This run uses the ASAP7 PDK with modified .lib files. The gates' delay, capacitance and power values were changed, so the results differ from those of the original ASAP7. The other PDK files (.lef, .gds, wire RC) are unchanged.

==> src/rtl/fetch_queue_pkg.sv <==
// -----------------------------------------------------------------------------
// fetch_queue_pkg
// Shared definitions for the instruction fetch queue: the default queue depth,
// the word width used for both PC and instruction, and the entry record that
// is stored per queue slot.
// -----------------------------------------------------------------------------
package fetch_queue_pkg;

    localparam int FQ_DEFAULT_DEPTH = 4;
    localparam int FQ_WORD_W        = 32;

    typedef struct packed {
        logic [FQ_WORD_W-1:0] addr;
        logic [FQ_WORD_W-1:0] instruction;
    } fq_entry_t;

endpackage

==> src/rtl/fetch_queue_if.sv <==
// -----------------------------------------------------------------------------
// fetch_queue_if
// Bundle of the fetch-side push port, the decode-side pop port, the flush
// redirect and the occupancy count.
//
// Handshake rule (both ports): a transfer happens on a rising clock edge where
// valid and ready are both 1 and flush is 0. The producer must hold valid and
// its payload stable until it is accepted; ready never depends combinationally
// on the partner's valid (in_ready depends only on count, out_valid only on
// count).
//
// Modports:
//   master : fetch/decode environment (drives in_*, flush, out_ready)
//   slave  : the queue (drives in_ready, out_*, count)
// -----------------------------------------------------------------------------
interface fetch_queue_if
    import fetch_queue_pkg::*;
#(
    parameter int AW = 2
);

    logic                 in_valid;
    logic [FQ_WORD_W-1:0] in_addr;
    logic [FQ_WORD_W-1:0] in_instruction;
    logic                 in_ready;
    logic                 flush;
    logic                 out_valid;
    logic [FQ_WORD_W-1:0] out_addr;
    logic [FQ_WORD_W-1:0] out_instruction;
    logic                 out_ready;
    logic [AW:0]          count;

    modport master (
        output in_valid, in_addr, in_instruction, flush, out_ready,
        input  in_ready, out_valid, out_addr, out_instruction, count
    );

    modport slave (
        input  in_valid, in_addr, in_instruction, flush, out_ready,
        output in_ready, out_valid, out_addr, out_instruction, count
    );

endinterface

==> src/rtl/fq_ptr.sv <==
// -----------------------------------------------------------------------------
// fq_ptr
// Wrapping AW-bit queue pointer. Wrap from DEPTH-1 to 0 falls out of the
// natural AW-bit overflow because DEPTH == 2**AW.
//
// Ports:
//   clk_i  : clock
//   rst_ni : asynchronous active-low reset (pointer -> 0)
//   inc_i  : advance pointer by one
//   clr_i  : return pointer to 0; wins over inc_i
//   ptr_o  : current pointer value
// -----------------------------------------------------------------------------
module fq_ptr #(
    parameter int AW = 2
) (
    input  logic          clk_i,
    input  logic          rst_ni,
    input  logic          inc_i,
    input  logic          clr_i,
    output logic [AW-1:0] ptr_o
);

    logic [AW-1:0] ptr_q;
    logic [AW-1:0] ptr_d;

    always_comb begin
        ptr_d = ptr_q;
        if (clr_i) begin
            ptr_d = '0;
        end else if (inc_i) begin
            ptr_d = ptr_q + AW'(1);
        end
    end

    always_ff @(posedge clk_i or negedge rst_ni) begin
        if (!rst_ni) begin
            ptr_q <= '0;
        end else begin
            ptr_q <= ptr_d;
        end
    end

    assign ptr_o = ptr_q;

endmodule

==> src/rtl/fetch_queue.sv <==
// -----------------------------------------------------------------------------
// fetch_queue
// Small FIFO between the fetch stage and decode. Holds {PC, instruction}
// records, delivers them in push order, and can be emptied in one cycle by a
// flush from a jump or taken branch.
//
// Ports:
//   clk_i  : clock, all state updates on the rising edge
//   rst_ni : asynchronous active-low reset; clears count and pointers
//   bus    : fetch_queue_if.slave (push port, pop port, flush, count)
//
// Behaviour notes:
//   - in_ready is derived from count only, so a pop in the same cycle as a
//     full queue does not let a push in; the freed slot is usable next cycle.
//   - No bypass: a pushed entry reaches the head one cycle after its push.
//   - Storage is not reset; only count and pointers define what is valid.
// -----------------------------------------------------------------------------
module fetch_queue
    import fetch_queue_pkg::*;
#(
    parameter int DEPTH = FQ_DEFAULT_DEPTH,
    parameter int AW    = $clog2(DEPTH)
) (
    input  logic              clk_i,
    input  logic              rst_ni,
    fetch_queue_if.slave      bus
);

    localparam logic [AW:0] COUNT_FULL = (AW+1)'(DEPTH);
    localparam logic [AW:0] COUNT_ONE  = (AW+1)'(1);

    logic          in_ready_w;
    logic          out_valid_w;
    logic          push;
    logic          pop;
    logic [AW-1:0] wr_ptr;
    logic [AW-1:0] rd_ptr;
    logic [AW:0]   count_q;
    logic [AW:0]   count_d;
    fq_entry_t     mem_q [DEPTH];
    fq_entry_t     head;

    assign in_ready_w  = (count_q < COUNT_FULL);
    assign out_valid_w = (count_q != '0);

    // Flush suppresses both handshakes so neither pointer nor storage moves.
    assign push = bus.in_valid  & in_ready_w  & ~bus.flush;
    assign pop  = bus.out_ready & out_valid_w & ~bus.flush;

    always_comb begin
        count_d = count_q;
        if (bus.flush) begin
            count_d = '0;
        end else if (push && !pop) begin
            count_d = count_q + COUNT_ONE;
        end else if (pop && !push) begin
            count_d = count_q - COUNT_ONE;
        end
    end

    always_ff @(posedge clk_i or negedge rst_ni) begin
        if (!rst_ni) begin
            count_q <= '0;
        end else begin
            count_q <= count_d;
        end
    end

    fq_ptr #(.AW(AW)) u_wr_ptr (
        .clk_i  (clk_i),
        .rst_ni (rst_ni),
        .inc_i  (push),
        .clr_i  (bus.flush),
        .ptr_o  (wr_ptr)
    );

    fq_ptr #(.AW(AW)) u_rd_ptr (
        .clk_i  (clk_i),
        .rst_ni (rst_ni),
        .inc_i  (pop),
        .clr_i  (bus.flush),
        .ptr_o  (rd_ptr)
    );

    always_ff @(posedge clk_i) begin
        if (push) begin
            mem_q[wr_ptr] <= '{addr: bus.in_addr, instruction: bus.in_instruction};
        end
    end

    assign head = mem_q[rd_ptr];

    assign bus.in_ready        = in_ready_w;
    assign bus.out_valid       = out_valid_w;
    assign bus.out_addr        = head.addr;
    assign bus.out_instruction = head.instruction;
    assign bus.count           = count_q;

endmodule
==> src/flat_wrapper.sv <==
// flat-port wrapper written by rule: the top's interface ports become plain ports
module fetch_queue_flat import fetch_queue_pkg::*;
#(
    parameter int DEPTH = FQ_DEFAULT_DEPTH,
    parameter int AW    = $clog2(DEPTH)
)
  (clk_i, rst_ni, bus_in_valid, bus_in_addr, bus_in_instruction, bus_flush, bus_out_ready, bus_in_ready, bus_out_valid, bus_out_addr, bus_out_instruction, bus_count);
  fetch_queue_if #(.AW(AW)) bus_i ();
  input  logic clk_i;
  input  logic rst_ni;
  input wire logic [$bits(bus_i.in_valid)-1:0] bus_in_valid;
  input wire logic [$bits(bus_i.in_addr)-1:0] bus_in_addr;
  input wire logic [$bits(bus_i.in_instruction)-1:0] bus_in_instruction;
  input wire logic [$bits(bus_i.flush)-1:0] bus_flush;
  input wire logic [$bits(bus_i.out_ready)-1:0] bus_out_ready;
  output wire logic [$bits(bus_i.in_ready)-1:0] bus_in_ready;
  output wire logic [$bits(bus_i.out_valid)-1:0] bus_out_valid;
  output wire logic [$bits(bus_i.out_addr)-1:0] bus_out_addr;
  output wire logic [$bits(bus_i.out_instruction)-1:0] bus_out_instruction;
  output wire logic [$bits(bus_i.count)-1:0] bus_count;
  assign bus_i.in_valid = bus_in_valid;
  assign bus_i.in_addr = bus_in_addr;
  assign bus_i.in_instruction = bus_in_instruction;
  assign bus_i.flush = bus_flush;
  assign bus_i.out_ready = bus_out_ready;
  assign bus_in_ready = bus_i.in_ready;
  assign bus_out_valid = bus_i.out_valid;
  assign bus_out_addr = bus_i.out_addr;
  assign bus_out_instruction = bus_i.out_instruction;
  assign bus_count = bus_i.count;
  fetch_queue #(.DEPTH(DEPTH), .AW(AW)) u_core (.clk_i(clk_i), .rst_ni(rst_ni), .bus(bus_i));
endmodule
==> config.mk <==
export PLATFORM = asap7
export DESIGN_NAME = fetch_queue_flat
export DESIGN_NICKNAME = d
export VERILOG_FILES = /design/src/rtl/fetch_queue_pkg.sv /design/src/rtl/fetch_queue_if.sv /design/src/rtl/fq_ptr.sv /design/src/rtl/fetch_queue.sv /design/src/flat_wrapper.sv
export SDC_FILE = /design/constraint.sdc
export NUM_CORES = 1
export LEC_CHECK = 0
export BUFFER_PORTS_ARGS = -buffer_cell BUFx2_ASAP7_75t_R
export CAP_MARGIN = 15
export CORE_MARGIN = 1
export CORE_UTILIZATION = 64
export CORNER = TC
export DETAILED_ROUTE_END_ITERATION = 10
export PLACE_DENSITY = 0.91
export SLEW_MARGIN = 30
export SYNTH_ARGS = -nofsm -noshare
export SYNTH_HDL_FRONTEND = slang
export SYNTH_SLANG_ARGS = --single-unit
export TC_NLDM_LIB_FILES = /design/modified/asap7sc7p5t_AO_RVT_TT_nldm_211120.lib /design/modified/asap7sc7p5t_INVBUF_RVT_TT_nldm_220122.lib /design/modified/asap7sc7p5t_OA_RVT_TT_nldm_211120.lib /design/modified/asap7sc7p5t_SIMPLE_RVT_TT_nldm_211120.lib /design/modified/asap7sc7p5t_SEQ_RVT_TT_nldm_220123.lib
==> constraint.sdc <==
# times in ps, capacitances in fF
create_clock -name clk_i -period 825 [get_ports clk_i]
set_clock_uncertainty 20 [all_clocks]
set_input_delay 41.25 -clock clk_i [delete_from_list [all_inputs] [get_ports clk_i]]
set_output_delay 41.25 -clock clk_i [all_outputs]
set_load 0.5 [all_outputs]
==> asap7_excerpts/config.mk <==
# From asap7/config.mk (excerpt)
# The design's config.mk overrides what is set with ?=.
export DONT_USE_CELLS          = *x1p*_ASAP7* *xp*_ASAP7*
export DONT_USE_CELLS          += SDF* ICG*
export PLACE_DENSITY ?= 0.60
export MIN_ROUTING_LAYER       ?= M2
export MIN_CLK_ROUTING_LAYER   ?= M4
export MAX_ROUTING_LAYER       ?= M7
==> asap7_excerpts/tech.lef <==
# From asap7/lef/asap7_tech_1x_201209.lef (excerpt)
LAYER M2
  TYPE ROUTING ;
  DIRECTION HORIZONTAL ;
  WIDTH 0.018 ;
  PITCH 0.045 0.036 ;
END M2
LAYER M3
  TYPE ROUTING ;
  DIRECTION VERTICAL ;
  PITCH 0.036 ;
  WIDTH 0.018 ;
END M3
LAYER M4
  TYPE ROUTING ;
  DIRECTION HORIZONTAL ;
  PITCH 0.048 ;
  WIDTH 0.024 ;
END M4
LAYER M5
  TYPE ROUTING ;
  DIRECTION VERTICAL ;
  PITCH 0.048 ;
  WIDTH 0.024 ;
END M5
LAYER M6
  TYPE ROUTING ;
  DIRECTION HORIZONTAL ;
  PITCH 0.064 ;
  WIDTH 0.032 ;
END M6
LAYER M7
  TYPE ROUTING ;
  DIRECTION VERTICAL ;
  PITCH 0.064 ;
  WIDTH 0.032 ;
  TYPE ROUTING ;
  DIRECTION VERTICAL ;
END M7
# From asap7/lef/asap7sc7p5t_28_R_1x_220121a.lef (excerpt)
SITE asap7sc7p5t
  CLASS CORE ;
  SIZE 0.054 BY 0.270 ;
END asap7sc7p5t
==> asap7_excerpts/setRC.tcl <==
# From asap7/setRC.tcl (excerpt)
# Resistance in kohm and capacitance in fF, per um of wire. Final timing uses extracted values instead.
set_layer_rc -layer M2 -resistance 4.62311E-02 -capacitance 1.84542E-01
set_layer_rc -layer M3 -resistance 3.63251E-02 -capacitance 1.53955E-01
set_layer_rc -layer M4 -resistance 2.03083E-02 -capacitance 1.89434E-01
set_layer_rc -layer M5 -resistance 1.93005E-02 -capacitance 1.71593E-01
set_layer_rc -layer M6 -resistance 1.18619E-02 -capacitance 1.76146E-01
set_layer_rc -layer M7 -resistance 1.25311E-02 -capacitance 1.47030E-01
set_wire_rc -signal -resistance 3.23151E-02 -capacitance 1.73323E-01
set_wire_rc -clock -resistance 5.13971E-02 -capacitance 1.44549E-01
==> asap7_excerpts/modified/cells.lib <==
/* Modified .lib (not the original ASAP7 values) */
/* Excerpt of the modified library that the flow read. It holds, for a selection of cell families,
   the type with the most instances after synthesis (run 1). Some cells of the worst setup path
   after layout (run 1) are included. Some of that path's arcs have their delay table, with only the
   index points near the path's slews and loads. Where several tables fit an arc's edges, the
   slowest sets its delay; tables that set no delay on this path are left out. Further tables are
   examples, with their first few index points only. Units and nominal conditions, the same in each
   file, are given once. Other cells, attributes and tables are omitted. */
/* /design/modified/asap7sc7p5t_AO_RVT_TT_nldm_211120.lib (modified) */
library (asap7sc7p5t_AO_RVT_TT_nldm_211120) {
  delay_model : table_lookup;
  capacitive_load_unit (1,ff);
  leakage_power_unit : "1pW";
  time_unit : "1ps";
  voltage_unit : "1V";
  nom_voltage : 0.7;
  lu_table_template (delay_template_7x7_x1) {
    variable_1 : input_net_transition;
    variable_2 : total_output_net_capacitance;
  }
  power_lut_template (power_template_7x7_x1) {
    variable_1 : input_transition_time;
    variable_2 : total_output_net_capacitance;
  }
  cell (AO21x1_ASAP7_75t_R) {
    area : 0.08748;
    leakage_power () {
      value : 143.173;
    }
    pin (Y) {
      direction : output;
      function : "(A1 * A2) + (B)";
      max_capacitance : 46.08;
      timing () {
        related_pin : "A2";
        timing_sense : positive_unate;
        timing_type : combinational;
        cell_fall (delay_template_7x7_x1) {
          index_1 ("10, 20, 40");
          index_2 ("0.72, 1.44");
          values ( \
            "19.5081, 22.4074", \
            "22.4051, 25.2964", \
            "27.1451, 30.1605" \
          );
        }
      }
      internal_power () {
        related_pin : "B";
        when : "(!A1 * !A2)";
        rise_power (power_template_7x7_x1) {
          index_1 ("5, 10");
          index_2 ("0.72, 1.44, 2.88");
          values ( \
            "0.0656968, 0.0683319, 0.0704893", \
            "0.0629928, 0.065479, 0.0677157" \
          );
        }
      }
    }
    pin (A1) {
      direction : input;
      capacitance : 0.483742;
    }
    pin (A2) {
      direction : input;
      capacitance : 0.495917;
    }
    pin (B) {
      direction : input;
      capacitance : 0.496541;
    }
  }
}
/* /design/modified/asap7sc7p5t_INVBUF_RVT_TT_nldm_220122.lib (modified) */
library (asap7sc7p5t_INVBUF_RVT_TT_nldm_211120) {
  lu_table_template (delay_template_7x7_x1) {
    variable_1 : input_net_transition;
    variable_2 : total_output_net_capacitance;
  }
  cell (BUFx2_ASAP7_75t_R) {
    area : 0.0729;
    leakage_power () {
      value : 189.632;
    }
    pin (Y) {
      direction : output;
      function : "A";
      max_capacitance : 92.16;
    }
    pin (A) {
      direction : input;
      capacitance : 0.379338;
    }
  }
  cell (BUFx6f_ASAP7_75t_R) {
    area : 0.1458;
    pin (Y) {
      direction : output;
      function : "A";
      max_capacitance : 184.32;
      timing () {
        related_pin : "A";
        timing_sense : positive_unate;
        timing_type : combinational;
        cell_rise (delay_template_7x7_x1) {
          index_1 ("20, 40, 80");
          index_2 ("92.16, 184.32");
          values ( \
            "58.8115, 103.793", \
            "62.6367, 107.622", \
            "67.7322, 112.665" \
          );
        }
      }
    }
    pin (A) {
      direction : input;
      capacitance : 0.854038;
    }
  }
  cell (INVx1_ASAP7_75t_R) {
    area : 0.04374;
    leakage_power () {
      value : 74.6918;
    }
    pin (Y) {
      direction : output;
      function : "!A";
      max_capacitance : 46.08;
      timing () {
        related_pin : "A";
        timing_sense : negative_unate;
        timing_type : combinational;
        cell_rise (delay_template_7x7_x1) {
          index_1 ("5, 10, 20");
          index_2 ("0.72, 1.44, 2.88");
          values ( \
            "7.45972, 10.6286, 16.8215", \
            "9.39531, 12.5452, 18.6979", \
            "12.5207, 16.4901, 22.8578" \
          );
        }
      }
    }
    pin (A) {
      direction : input;
      capacitance : 0.489743;
    }
  }
}
/* /design/modified/asap7sc7p5t_OA_RVT_TT_nldm_211120.lib (modified) */
library (asap7sc7p5t_OA_RVT_TT_nldm_211120) {
  lu_table_template (delay_template_7x7_x1) {
    variable_1 : input_net_transition;
    variable_2 : total_output_net_capacitance;
  }
  cell (OA211x2_ASAP7_75t_R) {
    area : 0.11664;
    leakage_power () {
      value : 167.953;
    }
    pin (Y) {
      direction : output;
      function : "(A1 * B * C) + (A2 * B * C)";
      max_capacitance : 92.16;
    }
    pin (A1) {
      direction : input;
      capacitance : 0.458806;
    }
    pin (A2) {
      direction : input;
      capacitance : 0.485894;
    }
    pin (B) {
      direction : input;
      capacitance : 0.370183;
    }
    pin (C) {
      direction : input;
      capacitance : 0.380187;
    }
  }
  cell (OAI21x1_ASAP7_75t_R) {
    area : 0.11664;
    pin (Y) {
      direction : output;
      function : "(!A1 * !A2) + (!B)";
      max_capacitance : 46.08;
      timing () {
        related_pin : "B";
        timing_sense : negative_unate;
        timing_type : combinational;
        when : "(!A1 * A2)";
        cell_fall (delay_template_7x7_x1) {
          index_1 ("10, 20, 40");
          index_2 ("0.72, 1.44");
          values ( \
            "9.81541, 11.8825", \
            "12.418, 15.0063", \
            "15.9785, 19.4435" \
          );
        }
      }
    }
    pin (A1) {
      direction : input;
      capacitance : 1.04566;
    }
    pin (A2) {
      direction : input;
      capacitance : 0.895347;
    }
    pin (B) {
      direction : input;
      capacitance : 1.17565;
    }
  }
}
/* /design/modified/asap7sc7p5t_SIMPLE_RVT_TT_nldm_211120.lib (modified) */
library (asap7sc7p5t_SIMPLE_RVT_TT_nldm_211120) {
  lu_table_template (delay_template_7x7_x1) {
    variable_1 : input_net_transition;
    variable_2 : total_output_net_capacitance;
  }
  power_lut_template (power_template_7x7_x1) {
    variable_1 : input_transition_time;
    variable_2 : total_output_net_capacitance;
  }
  cell (AND5x2_ASAP7_75t_R) {
    area : 0.2916;
    leakage_power () {
      value : 221.585;
    }
    pin (Y) {
      direction : output;
      function : "(A * B * C * D * E)";
      max_capacitance : 368.64;
      timing () {
        related_pin : "A";
        timing_sense : positive_unate;
        timing_type : combinational;
        cell_rise (delay_template_7x7_x1) {
          index_1 ("5, 10");
          index_2 ("5.76, 11.52, 23.04");
          values ( \
            "42.0364, 55.5602, 80.0752", \
            "43.1482, 56.6651, 81.1366" \
          );
        }
      }
    }
    pin (A) {
      direction : input;
      capacitance : 0.887699;
    }
    pin (B) {
      direction : input;
      capacitance : 0.844584;
    }
    pin (C) {
      direction : input;
      capacitance : 0.870258;
    }
    pin (D) {
      direction : input;
      capacitance : 0.84338;
    }
    pin (E) {
      direction : input;
      capacitance : 0.832091;
    }
  }
  cell (FAx1_ASAP7_75t_R) {
    area : 0.20412;
    leakage_power () {
      value : 299.186;
    }
    pin (CON) {
      direction : output;
      function : "(!A * !B) + (!A * !CI) + (!B * !CI)";
      max_capacitance : 46.08;
      timing () {
        related_pin : "A";
        timing_sense : negative_unate;
        timing_type : combinational;
        cell_rise (delay_template_7x7_x1) {
          index_1 ("5, 10");
          index_2 ("0.72, 1.44");
          values ( \
            "21.5665, 27.893", \
            "23.3629, 29.7498" \
          );
        }
      }
    }
    pin (SN) {
      direction : output;
      function : "(A * B * !CI) + (A * !B * CI) + (!A * B * CI) + (!A * !B * !CI)";
      max_capacitance : 46.08;
    }
    pin (A) {
      direction : input;
      capacitance : 1.35195;
    }
    pin (B) {
      direction : input;
      capacitance : 1.47757;
    }
    pin (CI) {
      direction : input;
      capacitance : 1.1059;
    }
  }
  cell (NAND2x1_ASAP7_75t_R) {
    area : 0.08748;
    leakage_power () {
      value : 117.694;
    }
    pin (Y) {
      direction : output;
      function : "(!A) + (!B)";
      max_capacitance : 46.08;
      timing () {
        related_pin : "A";
        timing_sense : negative_unate;
        timing_type : combinational;
        cell_rise (delay_template_7x7_x1) {
          index_1 ("5, 10");
          index_2 ("0.72, 1.44");
          values ( \
            "8.19791, 10.5396", \
            "9.55307, 11.9717" \
          );
        }
      }
    }
    pin (A) {
      direction : input;
      capacitance : 0.752539;
    }
    pin (B) {
      direction : input;
      capacitance : 0.752652;
    }
  }
  cell (NOR2x1_ASAP7_75t_R) {
    area : 0.08748;
    leakage_power () {
      value : 77.9597;
    }
    pin (Y) {
      direction : output;
      function : "(!A * !B)";
      max_capacitance : 46.08;
      timing () {
        related_pin : "A";
        timing_sense : negative_unate;
        timing_type : combinational;
        cell_rise (delay_template_7x7_x1) {
          index_1 ("5, 10, 20");
          index_2 ("0.72, 1.44");
          values ( \
            "8.26157, 10.759", \
            "9.60001, 12.1172", \
            "11.7251, 14.526" \
          );
        }
      }
      internal_power () {
        related_pin : "B";
        rise_power (power_template_7x7_x1) {
          index_1 ("5, 10, 20");
          index_2 ("0.72, 1.44");
          values ( \
            "0.257732, 0.262783", \
            "0.24956, 0.257333", \
            "0.24395, 0.248091" \
          );
        }
      }
    }
    pin (A) {
      direction : input;
      capacitance : 0.911238;
    }
    pin (B) {
      direction : input;
      capacitance : 0.925634;
    }
  }
  cell (OR2x2_ASAP7_75t_R) {
    area : 0.08748;
    leakage_power () {
      value : 192.238;
    }
    pin (Y) {
      direction : output;
      function : "(A) + (B)";
      max_capacitance : 92.16;
      timing () {
        related_pin : "A";
        timing_sense : positive_unate;
        timing_type : combinational;
        cell_rise (delay_template_7x7_x1) {
          index_1 ("80, 160, 320");
          index_2 ("1.44, 2.88, 5.76");
          values ( \
            "38.435, 42.0062, 48.2294", \
            "49.8158, 53.6852, 60.1065", \
            "65.2096, 69.5419, 76.3542" \
          );
        }
      }
    }
    pin (A) {
      direction : input;
      capacitance : 0.334433;
    }
    pin (B) {
      direction : input;
      capacitance : 0.343704;
    }
  }
  cell (TIEHIx1_ASAP7_75t_R) {
    area : 0.04374;
    leakage_power () {
      value : 0.832991;
    }
    pin (H) {
      direction : output;
      function : "1";
    }
  }
  cell (XNOR2x2_ASAP7_75t_R) {
    area : 0.16038;
    leakage_power () {
      value : 193.96;
    }
    pin (Y) {
      direction : output;
      function : "(A * B) + (!A * !B)";
      max_capacitance : 92.16;
      timing () {
        related_pin : "A";
        timing_sense : positive_unate;
        timing_type : combinational;
        when : "B";
        cell_rise (delay_template_7x7_x1) {
          index_1 ("5, 10");
          index_2 ("1.44, 2.88, 5.76");
          values ( \
            "23.9082, 27.943, 34.8722", \
            "25.1688, 29.2031, 36.1336" \
          );
        }
      }
    }
    pin (A) {
      direction : input;
      capacitance : 0.972655;
    }
    pin (B) {
      direction : input;
      capacitance : 0.940348;
    }
  }
}
/* /design/modified/asap7sc7p5t_SEQ_RVT_TT_nldm_220123.lib (modified) */
library (asap7sc7p5t_SEQ_RVT_TT_nldm_220123) {
  lu_table_template (delay_template_7x7) {
    variable_1 : input_net_transition;
    variable_2 : total_output_net_capacitance;
  }
  power_lut_template (passive_power_template_7x1) {
    variable_1 : input_transition_time;
  }
  cell (DFFASRHQNx1_ASAP7_75t_R) {
    area : 0.37908;
    pin (QN) {
      direction : output;
      function : "IQN";
      max_capacitance : 46.08;
      timing () {
        related_pin : "CLK";
        timing_sense : non_unate;
        timing_type : rising_edge;
        cell_rise (delay_template_7x7) {
          index_1 ("5, 10");
          index_2 ("1.44, 2.88, 5.76");
          values ( \
            "48.5664, 55.9014, 68.0335", \
            "50.0482, 57.3881, 69.521" \
          );
        }
      }
    }
    pin (CLK) {
      direction : input;
      capacitance : 0.342545;
    }
    pin (D) {
      direction : input;
      capacitance : 0.415642;
    }
    pin (RESETN) {
      direction : input;
      capacitance : 0.547445;
    }
    pin (SETN) {
      direction : input;
      capacitance : 0.798793;
    }
    ff (IQN,IQNN) {
      clear : "!SETN";
      clocked_on : "CLK";
      next_state : "!D";
      preset : "!RESETN";
    }
  }
  cell (DFFHQNx1_ASAP7_75t_R) {
    area : 0.2916;
    leakage_power () {
      value : 291.766;
    }
    pin (QN) {
      direction : output;
      function : "IQN";
      max_capacitance : 46.08;
    }
    pin (CLK) {
      direction : input;
      capacitance : 0.351305;
      internal_power () {
        when : "(!D * !QN)";
        fall_power (passive_power_template_7x1) {
          index_1 ("5, 10, 20");
          values ( \
            "0.665651, 0.66167, 0.654827" \
          );
        }
      }
    }
    pin (D) {
      direction : input;
      capacitance : 0.413528;
    }
    ff (IQN,IQNN) {
      clocked_on : "CLK";
      next_state : "!D";
    }
  }
}
The following results are with the modified .lib, not the original.
-- After elaboration in Yosys (flattened, before gate mapping)
Memory sizes are Yosys's and may differ from the RTL's.
Index checks and enable logic that the tools add are counted.
- flip-flop bits (word level): 7
- bits in writable memories: 256
- bits of input ports: 69
- output and inout bits: 69
- memories: 1
- memories (memory ; depth ; width ; read ports ; clocked after Yosys merged registers in ; write ports ; line ; text):
    u_core.mem_q ; 4 ; 64 ; 1 ; 0 ; 1 ; fetch_queue.sv:40 ; fq_entry_t mem_q [DEPTH];
- add/subtract/negate cells: 4
- order comparisons: 1
- muxes and demuxes: 9
- bitwise logic cells: 5
- reductions and logical operators: 8
- operator list (operator ; number):
    two-way mux 3 bit ; 3
    two-way mux 2 bit ; 4
    nonzero test 3 bit ; 2
    adder 2 x 1 -> 2 bit (second input constant) ; 2
    bitwise AND 1 bit ; 4
    nonzero test 2 bit ; 2
    adder 3 x 1 -> 3 bit (second input constant) ; 1
    less-than comparator 3 bit (second input constant) ; 1
    subtractor 3 x 1 -> 3 bit (second input constant) ; 1
    logical AND 1 bit ; 2
    logical NOT 1 bit ; 2
    two-way mux 1 bit ; 2
    inverter 1 bit ; 1

-- Logic depth before layout (Yosys ltp)
Gate-level depths: netlist (run 1).
- depth after elaboration: 8
- mapped depth: 9
- mapped depth without buffers: 7

-- By module
From an unflattened synthesis (run 1), not the netlist that was laid out.
- cell total of the unflattened synthesis: 1380
- area, all modules: 179.247 µm²
- modules (own cells, without submodules) (module ; times used ; cells each ; area an instance (µm²)):
    fetch_queue ; 1 ; 1358 ; 176.243
    fq_ptr ; 2 ; 11 ; 1.502

-- Least setup slack after synthesis (run 1)
No wires, ideal clock.
- path kind: register -> register
- start: register u_core.count_q[2], in the netlist u_core.bus.count[2]
- end: register u_core.count_q[2], in the netlist u_core.bus.count[2]
- library setup time: 16.2 ps
- arrival time: 248.8 ps
- required time: 788.8 ps
- setup slack: 539.9 ps
- stages on the path, launching flop included: 10
- path buffers: 2
- clock period less this slack: 285.1 ps
- cell sequence: DFFASRHQNx1 BUFx12f AND3x1 OR3x1 BUFx6f AND3x1 FAx1 OR3x1 NOR2x1 OA31x2
- cells in the longest elaborated chain, start to end: 7
- RTL lines (item ; line ; text):
    start, declared ; fetch_queue.sv:38 ; logic [AW:0] count_q;
    start signal, assigned ; fetch_queue.sv:65 ; count_q <= count_d;
    parallel branches: the longest is 7 deep, another holds less-than comparator 3 bit ; -- ;
Several ways; the timed one is not identified. The select of a mux whose other input is x is not followed.
A chain may end at the register's enable or synchronous reset.

-- Worst setup path in the final report (run 1)
- start: register u_core.u_rd_ptr.ptr_q[0], in the netlist u_core.u_rd_ptr.ptr_o[0]
- end: output port bus_out_addr[11]
- cells in the longest elaborated chain, start to end: 1
- RTL lines (item ; line ; text):
    start, declared ; fq_ptr.sv:23 ; logic [AW-1:0] ptr_q;
    start signal, assigned ; fq_ptr.sv:39 ; ptr_q <= ptr_d;
    memory (4 x 64 bit) ; -- ;
    end, declared ; flat_wrapper.sv:18 ; output wire logic [$bits(bus_i.out_addr)-1:0] bus_out_addr;
No other way between the ends.

-- The excerpt's cells in the synthesized netlist (run 1)
- cells by type (cell type ; number ; area of all instances (µm²)):
    AO21x1 ; 296 ; 25.894
    NOR2x1 ; 258 ; 22.570
    DFFHQNx1 ; 256 ; 74.650
    INVx1 ; 74 ; 3.237
    NAND2x1 ; 68 ; 5.949
    OA211x2 ; 64 ; 7.465
    OAI21x1 ; 64 ; 7.465
    OR2x2 ; 63 ; 5.511
    BUFx2 ; 37 ; 2.697
    DFFASRHQNx1 ; 7 ; 2.654
    AND5x2 ; 4 ; 1.166
    BUFx6f ; 4 ; 0.583
    FAx1 ; 1 ; 0.204
    XNOR2x2 ; 1 ; 0.160
    TIEHIx1 ; 1 ; 0.044
    types not in the excerpt (16) ; 112 ; 15.367
    total ; 1310 ; 175.616

-- Cell delays on the worst setup path of the routed design (run 1)
Loads are pin plus wire capacitance. Wire resistance can move a delay away from a plain table lookup.
- path kind: register -> output
- launch clock arrival: 59.5 ps
- arc by arc (cell type ; arc ; transitions ; wire delay to the input (ps) ; input slew (ps) ; load (fF) ; cell delay (ps) ; arrival at the output (ps)):
    DFFASRHQNx1 ; CLK -> QN ; rise -> rise ; 0.0 ; 9.4 ; 2.32 ; 54.3 ; 113.8
    BUFx6f ; A -> Y ; rise -> rise ; 0.1 ; 29.9 ; 130.28 ; 32.8 ; 146.8
    OR2x2 ; A -> Y ; rise -> rise ; 124.9 ; 395.4 ; 1.37 ; 72.2 ; 343.9
    OAI21x1 ; B -> Y ; rise -> fall ; 0.1 ; 20.9 ; 1.18 ; 14.2 ; 358.2
    AO21x1 ; A2 -> Y ; fall -> fall ; 0.2 ; 28.9 ; 1.04 ; 25.8 ; 384.2
    BUFx2 ; A -> Y ; fall -> fall ; 0.2 ; 13.5 ; 0.65 ; 14.4 ; 398.8
- arrival time: 398.9 ps
- required time: 763.8 ps
- setup slack: 364.9 ps

The following results are with the modified .lib, not the original.
==> flow_summary.yaml, run 1 <==
setup_path:
  cp_top_family: "simple AND/OR/NAND/NOR gates"
  reg2reg_depth: 4
  crit_path_max_fanout: 195
  crit_start: "u_core.u_rd_ptr.ptr_o[0]"
  max_stage_delay_ps: 72
  endpoint: "bus_out_addr[11]"
  end_kind: "output port"
  path_class: "reg -> out"
  crit_path_start_kind: "flip-flop"
  cp.arrival_ps: 399
  crit_cells: 5
  r2r_setup_slack_ps: 469
  r2r-end: "u_core.mem_q[0][20]"
  timing.rr.start: "u_core.bus.count[2]"
  cp_cell_sequence: "BUFx6f > OR2x2 > OAI21x1 > AO21x1 > BUFx2"
  path_buf_inv: 2
  worst_ep_required_time_ps: 764
  slowest_stage: "OR2x2"
floorplan:
  rows: 61
  start_util_pct: 64.5
  die_area_sq_um: 345
  io_pins: 138
  die_h_microns: 18.6
  core-area_sq_um: 272
  die_w_microns: 18.6
clock_network:
  clkTransAtPathRegs_ps: 9
  htree_num_levels: 2
  cts_setup_buffers: 0
  numCtsBuffers: 36
  clock_latency_ps: 60
  cts_tree: "done"
  clock_sinks: 263
  root_buffer: "BUFx4"
  clockBufferDepth: 3
job:
  cap_violations: 0
finish:
  syn_to_final_growth_pct: 11.5
  num-nets-final: 1604
  diodes: 0
  final_cell_mix: "296 x AO21x1, 283 x BUFx2, 258 x NOR2x1"
  layout_commonest_cell: "AO21x1"
  drive_gt1_share_pct: 33.2
  nFillCells: 1276
sta:
  timing.slew.headroom_pct: -23.6
  whs_ps: 5.51
  final-hold-violation-count: 0
  drv_slew: 69
  fmax_ghz: 2.17
  worst_pin_slew_ps: 395
  tns_ps: 0
  min_period_ps: 460
  fin_crit_sh_pct: 55.8
  setup_viol: 0
  rsz0062_at_grt: "false"
power_and_ir_drop:
  peakVddDrop_mv: 4.80
  power.density_mw_per_mm2: 9120
  power_leakage_nw: 203
placed_design:
  port_buffers: 137
  hpwl_microns: 1750
  gp_congestion: 0.515
synthesis:
  syn_inst: 1310
  yosysWarnings: 1
  yosysSeqAreaShare_pct: 44.0
  avgSynthCellArea_sq_um: 0.134
  syn_area_sq_um: 176
  ys_seq_elements: 263
  yosysUniqueCellTypes: 31
drt:
  dr.pass1.iters: 4
  antenna_left: 0
  num_vias: 11700
  drt-initial-drc-count: 265
  drt-total-wl_microns: 3120
  drc: 0
  viasPerCell: 6.99
  wl_per_cell_microns: 1.86
global_route:
  grt.overflow.total: 0
  grt_max_degree: 196
  track_usage_pct: 11.0
  grt_pass1_vias: 11500
  grt_pass1_wl_microns: 5180
hold_path:
  min_path_type: "in -> reg"
  min_from: "bus_in_instruction[2]"
status:
  violations: "slew limit"
  status: "finished, violations left"
worst reg2reg max path: stages, from the launching register on:
cell,delay (ps)
DFFASRHQNx1,78
AND5x2,122
BUFx6f,60
NOR2x1,48
AO21x1,24
layer usage:
metal  GRT usage [%]  vias to the layer above  wire length, microns
M1                 -                     4760                     -
M2              25.2                     6201                  1130
M3              23.0                      657                  1540
M4              2.90                      116                   348
M5              2.70                        0                   101
M6                 0                        0                     0
M7                 0                        -                     0
repair_timing:
action                                 in CTS  in global routing
resized for setup                           0                  0
hold buffers                              135                  0
endpoints found under the hold margin     265                  0
cell families (layout without fill, tap and decap cells):
group	Yosys count	count (layout)	share of synthesized area, %
compound gates	456	456	25.2
xor+xnor	1	1	0.0913
fa+ha+maj	1	1	0.116
buf+inv	178	419	9.55
flops	263	263	44.0
other cells	1	7	0.0249
simple gates	410	410	21.0
layout make-up:
type | instances | area [sq um] | area share, %
Multi-Input combinational cell | 868 | 81.5 | 41.6
Timing Repair Buffer | 282 | 21.3 | 10.9
Clock inverter | 2 | 0.117 | 0.0596
Inverter | 76 | 3.41 | 1.74
Clock buffer | 59 | 8.19 | 4.19
Sequential cell | 263 | 77.3 | 39.5
Tap cell | 122 | 3.56 | 1.82
Tie cell | 7 | 0.306 | 0.156
registers in the layout, summed over array words and instances (netlist names):
| register | count |
|---|---|
| u_core.u_rd_ptr.ptr_o | 2 |
| u_core.bus.count | 3 |
| u_core.mem_q | 256 |
| u_core.u_wr_ptr.ptr_o | 2 |
worst min-delay path by stage:
stage	endpoint	slack (ps)	depth (start not counted)
floorplan	u_core.bus.count[0]	3	0
global placement	u_core.bus.count[0]	17	1
detailed placement	u_core.bus.count[0]	17	1
CTS	u_core.mem_q[1][41]	3	4
global route	u_core.mem_q[3][37]	0.7	4
finish	u_core.mem_q[2][2]	6	4
cells in the mapped netlist:
| master | n | area, sq um |
|---|---|---|
| DFFASRHQNx1 | 7 | 2.65 |
| INVx1 | 74 | 3.24 |
| OR2x2 | 63 | 5.51 |
| AND4x1 | 2 | 0.204 |
| BUFx3 | 32 | 2.80 |
| OA31x2 | 1 | 0.219 |
| DFFHQNx1 | 256 | 74.6 |
| TIEHIx1 | 1 | 0.0437 |
| AND5x2 | 4 | 1.17 |
| BUFx12f | 27 | 7.09 |
| XNOR2x2 | 1 | 0.160 |
| AND2x2 | 4 | 0.350 |
| OR3x1 | 4 | 0.350 |
| AO31x2 | 1 | 0.233 |
| OA21x2 | 2 | 0.204 |
| AND2x4 | 1 | 0.146 |
| AND3x1 | 4 | 0.350 |
| INVx3 | 1 | 0.0729 |
| OR4x1 | 1 | 0.102 |
| NOR2x1 | 258 | 22.6 |
| AO21x2 | 28 | 2.86 |
| AO21x1 | 296 | 25.9 |
| BUFx6f | 4 | 0.583 |
| BUFx4f | 2 | 0.233 |
| AND3x2 | 1 | 0.102 |
| INVx2 | 1 | 0.0583 |
| BUFx2 | 37 | 2.70 |
| NAND2x1 | 68 | 5.95 |
| FAx1 | 1 | 0.204 |
| OA211x2 | 64 | 7.46 |
| OAI21x1 | 64 | 7.46 |
stage by stage:
step	instance area (sq um)	setup WS (ps)	instances	total power, mW	utilization (%)
6_report	196	365	1679	1.79	71.9
5_1_grt	196	432	1679	1.85	71.9
4_1_cts	195	439	1677	1.78	71.7
3_5_place_dp	177	480	1481	1.51	65.0
3_3_place_gp	177	485	1481	1.49	65.0
2_1_floorplan	176	540	1316	1.41	-
power by group:
| group | internal, mW | switching [mW] |
|---|---|---|
| clock | 0.163 | 0.106 |
| sequential | 0.840 | 0.129 |
| combinational | 0.314 | 0.233 |
| total | 1.32 | 0.468 |
(Power assumes the default switching activity.)
==> run 2: changes to the inputs <==
--- a/config.mk
+++ b/config.mk
@@ -8,10 +8,10 @@
 export BUFFER_PORTS_ARGS = -buffer_cell BUFx2_ASAP7_75t_R
 export CAP_MARGIN = 15
 export CORE_MARGIN = 1
-export CORE_UTILIZATION = 64
+export CORE_UTILIZATION = 59
 export CORNER = TC
 export DETAILED_ROUTE_END_ITERATION = 10
-export PLACE_DENSITY = 0.91
+export PLACE_DENSITY = 0.85
 export SLEW_MARGIN = 30
 export SYNTH_ARGS = -nofsm -noshare
 export SYNTH_HDL_FRONTEND = slang
==> constraint.sdc (replaced) <==
# times in ps, capacitances in fF
create_clock -name clk_i -period 440 [get_ports clk_i]
set_clock_uncertainty 20 [all_clocks]
set_input_delay 22 -clock clk_i [delete_from_list [all_inputs] [get_ports clk_i]]
set_output_delay 22 -clock clk_i [all_outputs]
set_load 0.5 [all_outputs]
The following results are with the modified .lib, not the original.
==> flow_summary.yaml, run 2 (same netlist as run 1, synthesis figures left out) <==
floorplan:
  io_pins: 138
  die_area_sq_um: 371
  rows: 63
  die_w_microns: 19.3
  core-area_sq_um: 293
  die_h_microns: 19.3
  start_util_pct: 59.9
clock_network:
  cts_setup_buffers: 0
  root_buffer: "BUFx4"
  cts.repair.resized: 0
  clock_sinks: 263
  clockBufferDepth: 3
  numCtsBuffers: 37
  clkTransAtPathRegs_ps: 10
  htree_num_levels: 2
  cts_tree: "done"
  clock_latency_ps: 61
sta:
  fin_crit_sh_pct: 85.6
  min_period_ps: 377
  fmax_ghz: 2.65
  final-hold-violation-count: 0
  timing.slew.headroom_pct: -26.6
  rsz0062_at_grt: "false"
  tns_ps: 0
  setup_viol: 0
  worst_slack_ps: 63.2
  drv_slew: 55
  worst_pin_slew_ps: 405
drt:
  drt-total-wl_microns: 3390
  drt-initial-drc-count: 257
  antenna_left: 0
  dr.pass1.iters: 4
  drc: 0
  viasPerCell: 6.71
  wl_per_cell_microns: 1.79
  num_vias: 12700
setup_path:
  cp.arrival_ps: 410
  worst_ep_required_time_ps: 474
  crit_path_start_kind: "flip-flop"
  end_kind: "flip-flop"
  max_stage_delay_ps: 61
  slowest_stage: "DFFASRHQNx1"
  path_buf_inv: 2
  crit_start: "u_core.u_wr_ptr.ptr_o[1]"
  cp_top_family: "simple AND/OR/NAND/NOR gates"
  timing.rr.start: "u_core.u_wr_ptr.ptr_o[1]"
  crit_path_max_fanout: 98
  cp_cell_sequence: "INVx1 > AND5x2 > BUFx6f > NOR2x1 > AO21x2"
  path_class: "reg -> reg"
finish:
  regMostFlops: "u_core.mem_q"
  diodes: 0
  layout_commonest_cell: "BUFx2"
  drive_gt1_share_pct: 41.2
  seqCellArea_sq_um: 77.3
  num-nets-final: 1813
  nFillCells: 1291
  largest_register_ffs: 256
  final_area_sq_um: 212
  multi_input_area_sq_um: 81.5
  syn_to_final_growth_pct: 20.6
  final_cell_mix: "487 x BUFx2, 296 x AO21x1, 258 x NOR2x1"
  layout.cells.non_filler: 1895
global_route:
  grt.overflow.total: 0
  track_usage_pct: 11.0
  grt_pass1_vias: 12400
  grt_pass1_wl_microns: 5510
  grt_max_degree: 103
power_and_ir_drop:
  finalPower_mw: 3.47
  power.density_mw_per_mm2: 16400
  power_leakage_nw: 226
  peakVddDrop_mv: 7.07
placed_design:
  gp_congestion: 0.522
  dpl-instance-area_sq_um: 179
  place_inst: 1496
  hpwl_microns: 1810
  port_buffers: 137
  pre_cts_slack_ps: 110
hold_path:
  min_path_type: "in -> reg"
  min_from: "bus_flush"
status:
  violations: "slew limit"
  status: "finished, violations left"
job:
  cap_violations: 0
==> run 2: cell types whose count changed in the layout (fill, tap and decap cells not counted), sizes merged <==
cell	change
INV	-1
BUF	+213
==> run 2: worst reg2reg max path, stage by stage, from the launching register on <==
cell and delay, ps:
DFFASRHQNx1 61, INVx1 28, AND5x2 44, BUFx6f 22, NOR2x1 164, AO21x2 32
==> run 2: through the flow <==
| step | hold WS, ps | util (%) |
|---|---|---|
| 2_1_floorplan | -16.2 | - |
| 3_3_place_gp | -2.70 | 60.8 |
| 3_5_place_dp | -2.41 | 61.0 |
| 4_1_cts | -37.1 | 71.7 |
| 5_1_grt | 1.76 | 72.3 |
| 6_report | 4.33 | 72.3 |
==> run 2: layout make-up <==
cell class / count / share of cell area, %
repair buffers: 490 / 17.4
clock inverters: 1 / 0.0344
flip-flops and latches: 263 / 36.5
multi-input cells: 868 / 38.5
clock buffers: 64 / 4.09
well taps: 126 / 1.74
tie cells: 7 / 0.145
inverters: 76 / 1.61
==> run 2: what timing repair did <==
item / 4_1_cts / 5_1_grt
hold buffers: 313 / 21
endpoints found under the hold margin: 270 / 22
endpoints found under the setup margin: 0 / 0
==> run 2: path summary, 6_finish.rpt <==
path                                            end  slack [ps]  cells past startpoint
min in group asynchronous       u_core.bus.count[1]          12                      8
min reg2reg                     u_core.mem_q[1][62]          39                      2
max                             u_core.mem_q[2][51]          63                      5
min                        u_core.u_wr_ptr.ptr_o[0]           4                      5
max reg2reg                     u_core.mem_q[2][51]          63                      5
max in group asynchronous  u_core.u_wr_ptr.ptr_o[1]         372                      8
==> run 2: power breakdown <==
part	switching (mW)	internal [mW]	leakage (nW)
combinational	0.466	0.665	135
sequential	0.241	1.58	75.3
clock	0.199	0.322	15.4
total	0.906	2.56	226
==> run 2: per-layer routing <==
metal  wire length [microns]  GRT usage, %
M7                         2        0.0766
M6                         0             0
M5                        91          2.33
M4                       359          2.80
M3                      1740          24.1
M2                      1200          24.1
==> run 3: changes to the inputs <==
--- a/config.mk
+++ b/config.mk
@@ -5,12 +5,13 @@
 export SDC_FILE = /design/constraint.sdc
 export NUM_CORES = 1
 export LEC_CHECK = 0
-export BUFFER_PORTS_ARGS = -buffer_cell BUFx2_ASAP7_75t_R
+export ABC_AREA = 1
 export CAP_MARGIN = 15
 export CORE_MARGIN = 1
-export CORE_UTILIZATION = 59
+export CORE_UTILIZATION = 63
 export CORNER = TC
 export DETAILED_ROUTE_END_ITERATION = 10
+export DONT_BUFFER_PORTS = 1
 export PLACE_DENSITY = 0.85
 export SLEW_MARGIN = 30
 export SYNTH_ARGS = -nofsm -noshare
The following results are with the modified .lib, not the original.
==> flow_summary.yaml, run 3 <==
hold_path:
  min_path_type: "in -> reg"
synthesis:
  synth_top_cells_by_count: "263 x NAND2x1, 259 x AO21x1, 256 x DFFHQNx1"
  yosysSeqAreaShare_pct: 45.3
  synth_comb_area_leader: "compound AO/OA/AOI/OAI gates"
  avgSynthCellArea_sq_um: 0.137
  synthSimpleGateAreaFrac_pct: 18.2
  ys_seq_elements: 263
  synth-compound-area-share_pct: 30.0
  yosysUniqueCellTypes: 24
  synth_top_area_share_pct: 43.7
  synthArstFlopShare_pct: 2.66
  yosysWarnings: 1
  synthAdderAreaFrac_pct: 0.120
  synth_flop_cell: "DFFHQNx1"
  syn_area_sq_um: 171
  syn_inst: 1247
  synthTopCellsByArea: "DFFHQNx1 44%, NAND2x1 13%, AO21x1 13%"
  synth.most_common_cell: "NAND2x1"
  yosysTopAreaCell: "DFFHQNx1"
  synthXorXnorAreaFrac_pct: 0
global_route:
  grt_pass1_wl_microns: 5240
  track_usage_pct: 11.3
  grt.overflow.total: 0
  grt_max_degree: 130
  grt_pass1_vias: 11200
setup_path:
  slowest_stage: "DFFASRHQNx1"
  path_buf_inv: 4
  crit_top_cell: "BUFx2"
  max_stage_delay_ps: 72
  worst_ep_required_time_ps: 476
  cp_top_family: "simple AND/OR/NAND/NOR gates"
  end_kind: "flip-flop"
  crit_path_max_fanout: 67
  path_class: "reg -> reg"
  r2r_setup_slack_ps: 93
  cp_cell_sequence: "NAND2x2 > BUFx2 > NOR2x2 > AND3x1 > BUFx6f > NAND2x1 > BUFx2 > OAI21x1 > BUFx2"
  cp.arrival_ps: 383
  crit_path_start_kind: "flip-flop"
drt:
  num_vias: 13400
  drt-initial-drc-count: 202
  m3_length_microns: 2040
  dr.pass1.iters: 6
  antenna_left: 0
  wl_per_cell_microns: 2.04
  viasPerCell: 7.05
  wl_m2_microns: 1250
  drt-total-wl_microns: 3880
  wl_m4_microns: 448
  drc: 0
power_and_ir_drop:
  comb_power_share_pct: 31.2
  swShare_pct: 26.7
  power_leakage_nw: 255
  p_sw_mw: 0.864
  seqPwrFrac_pct: 52.9
  peakVddDrop_mv: 9.12
  power.density_mw_per_mm2: 15100
  intPower_mw: 2.37
  finalPower_mw: 3.23
  power_frac_clock_pct: 15.9
placed_design:
  gp_congestion: 0.528
  dpl-instance-area_sq_um: 166
  hpwl_microns: 1790
  pre_cts_slack_ps: 130
  place_inst: 1292
  port_buffers: 0
sta:
  final-hold-violation-count: 0
  setup_viol: 0
  worst_pin_slew_ps: 235
  min_period_ps: 347
  whs_ps: 2.40
  rsz0062_at_grt: "false"
  worst_slack_ps: 92.8
  timing.slew.headroom_pct: 26.5
  fmax_ghz: 2.88
  drv_slew: 0
  fin_crit_sh_pct: 78.9
  tns_ps: 0
finish:
  drive_gt1_share_pct: 43.2
  num-nets-final: 1824
  final_util_pct: 80.6
  final_cell_mix: "558 x BUFx2, 263 x NAND2x1, 259 x AO21x1"
  largest_register_ffs: 256
  diodes: 0
  layout.cells.non_filler: 1899
  regMostFlops: "u_core.mem_q"
  syn_to_final_growth_pct: 25.7
  final_area_sq_um: 214
  layout_commonest_cell: "BUFx2"
floorplan:
  io_pins: 138
  rows: 60
  start_util_pct: 64.2
  die_area_sq_um: 341
  die_w_microns: 18.5
  die_h_microns: 18.5
  core-area_sq_um: 266
clock_network:
  clock_sinks: 263
  numCtsBuffers: 37
  clockBufferDepth: 3
  htree_num_levels: 2
  root_buffer: "BUFx4"
  cts_setup_buffers: 0
  clock_latency_ps: 61
  cts_tree: "done"
  clkTransAtPathRegs_ps: 10
job:
  cap_violations: 0
status:
  status: "finished clean"
==> run 3: logic make-up after synthesis <==
family | count (synthesis)
AO/OA/AOI/OAI | 520
adder cells (fa/ha/maj) | 1
buffers and inverters | 116
flip-flops | 263
other | 1
AND/OR/NAND/NOR | 346
==> run 3: power by group through the flow <==
stage | clock [mW] | sequential (mW) | combinational, mW
after floorplan | 0 | 1.69 | 0.748
after global placement | 0 | 1.71 | 0.778
after detailed placement | 0 | 1.72 | 0.792
after CTS | 0.507 | 1.70 | 0.892
after global routing | 0.535 | 1.73 | 1.06
final | 0.513 | 1.71 | 1.01
==> run 3: final timing paths <==
path / startpoint / end / depth (start not counted)
min in group asynchronous: rst_ni / u_core.u_rd_ptr.ptr_o[1] / 8
hold reg to reg: u_core.mem_q[2][47] / u_core.mem_q[2][47] / 2
max in group asynchronous: rst_ni / u_core.bus.count[2] / 8
hold / removal: bus_in_instruction[10] / u_core.mem_q[2][10] / 5
setup reg to reg: u_core.bus.count[2] / u_core.mem_q[1][18] / 9
setup / recovery: u_core.bus.count[2] / u_core.mem_q[1][18] / 9
==> run 3: worst register-to-register path, stage delays in order, from the launching register on <==
cell	delay (ps)
DFFASRHQNx1	72
NAND2x2	19
BUFx2	18
NOR2x2	12
AND3x1	25
BUFx6f	22
NAND2x1	107
BUFx2	19
OAI21x1	9
BUFx2	20
==> run 3: repair_timing <==
action	in CTS	in global routing
gates resized for setup	0	0
hold buffers	274	269
endpoints found under the hold margin	270	212
endpoints found under the setup margin	0	0
==> run 3: layer usage <==
layer,vias up,GRT usage [%],part of all wire [%]
M6,0,0,0
M7,-,0,0
M2,7135,25.3,32
M4,153,3.50,12
M5,0,2.46,3.5
M1,5180,-,-
M3,922,23.7,53
==> run 3: layout make-up <==
cell class	instances	area [sq um]
Multi-Input combinational cell	867	82.5
Sequential cell	263	77.3
Fill cell	954	51.5
Timing Repair Buffer	563	41.7
Clock buffer	60	8.14
Tap cell	120	3.50
Inverter	15	0.729
Tie cell	7	0.306
Clock inverter	4	0.233
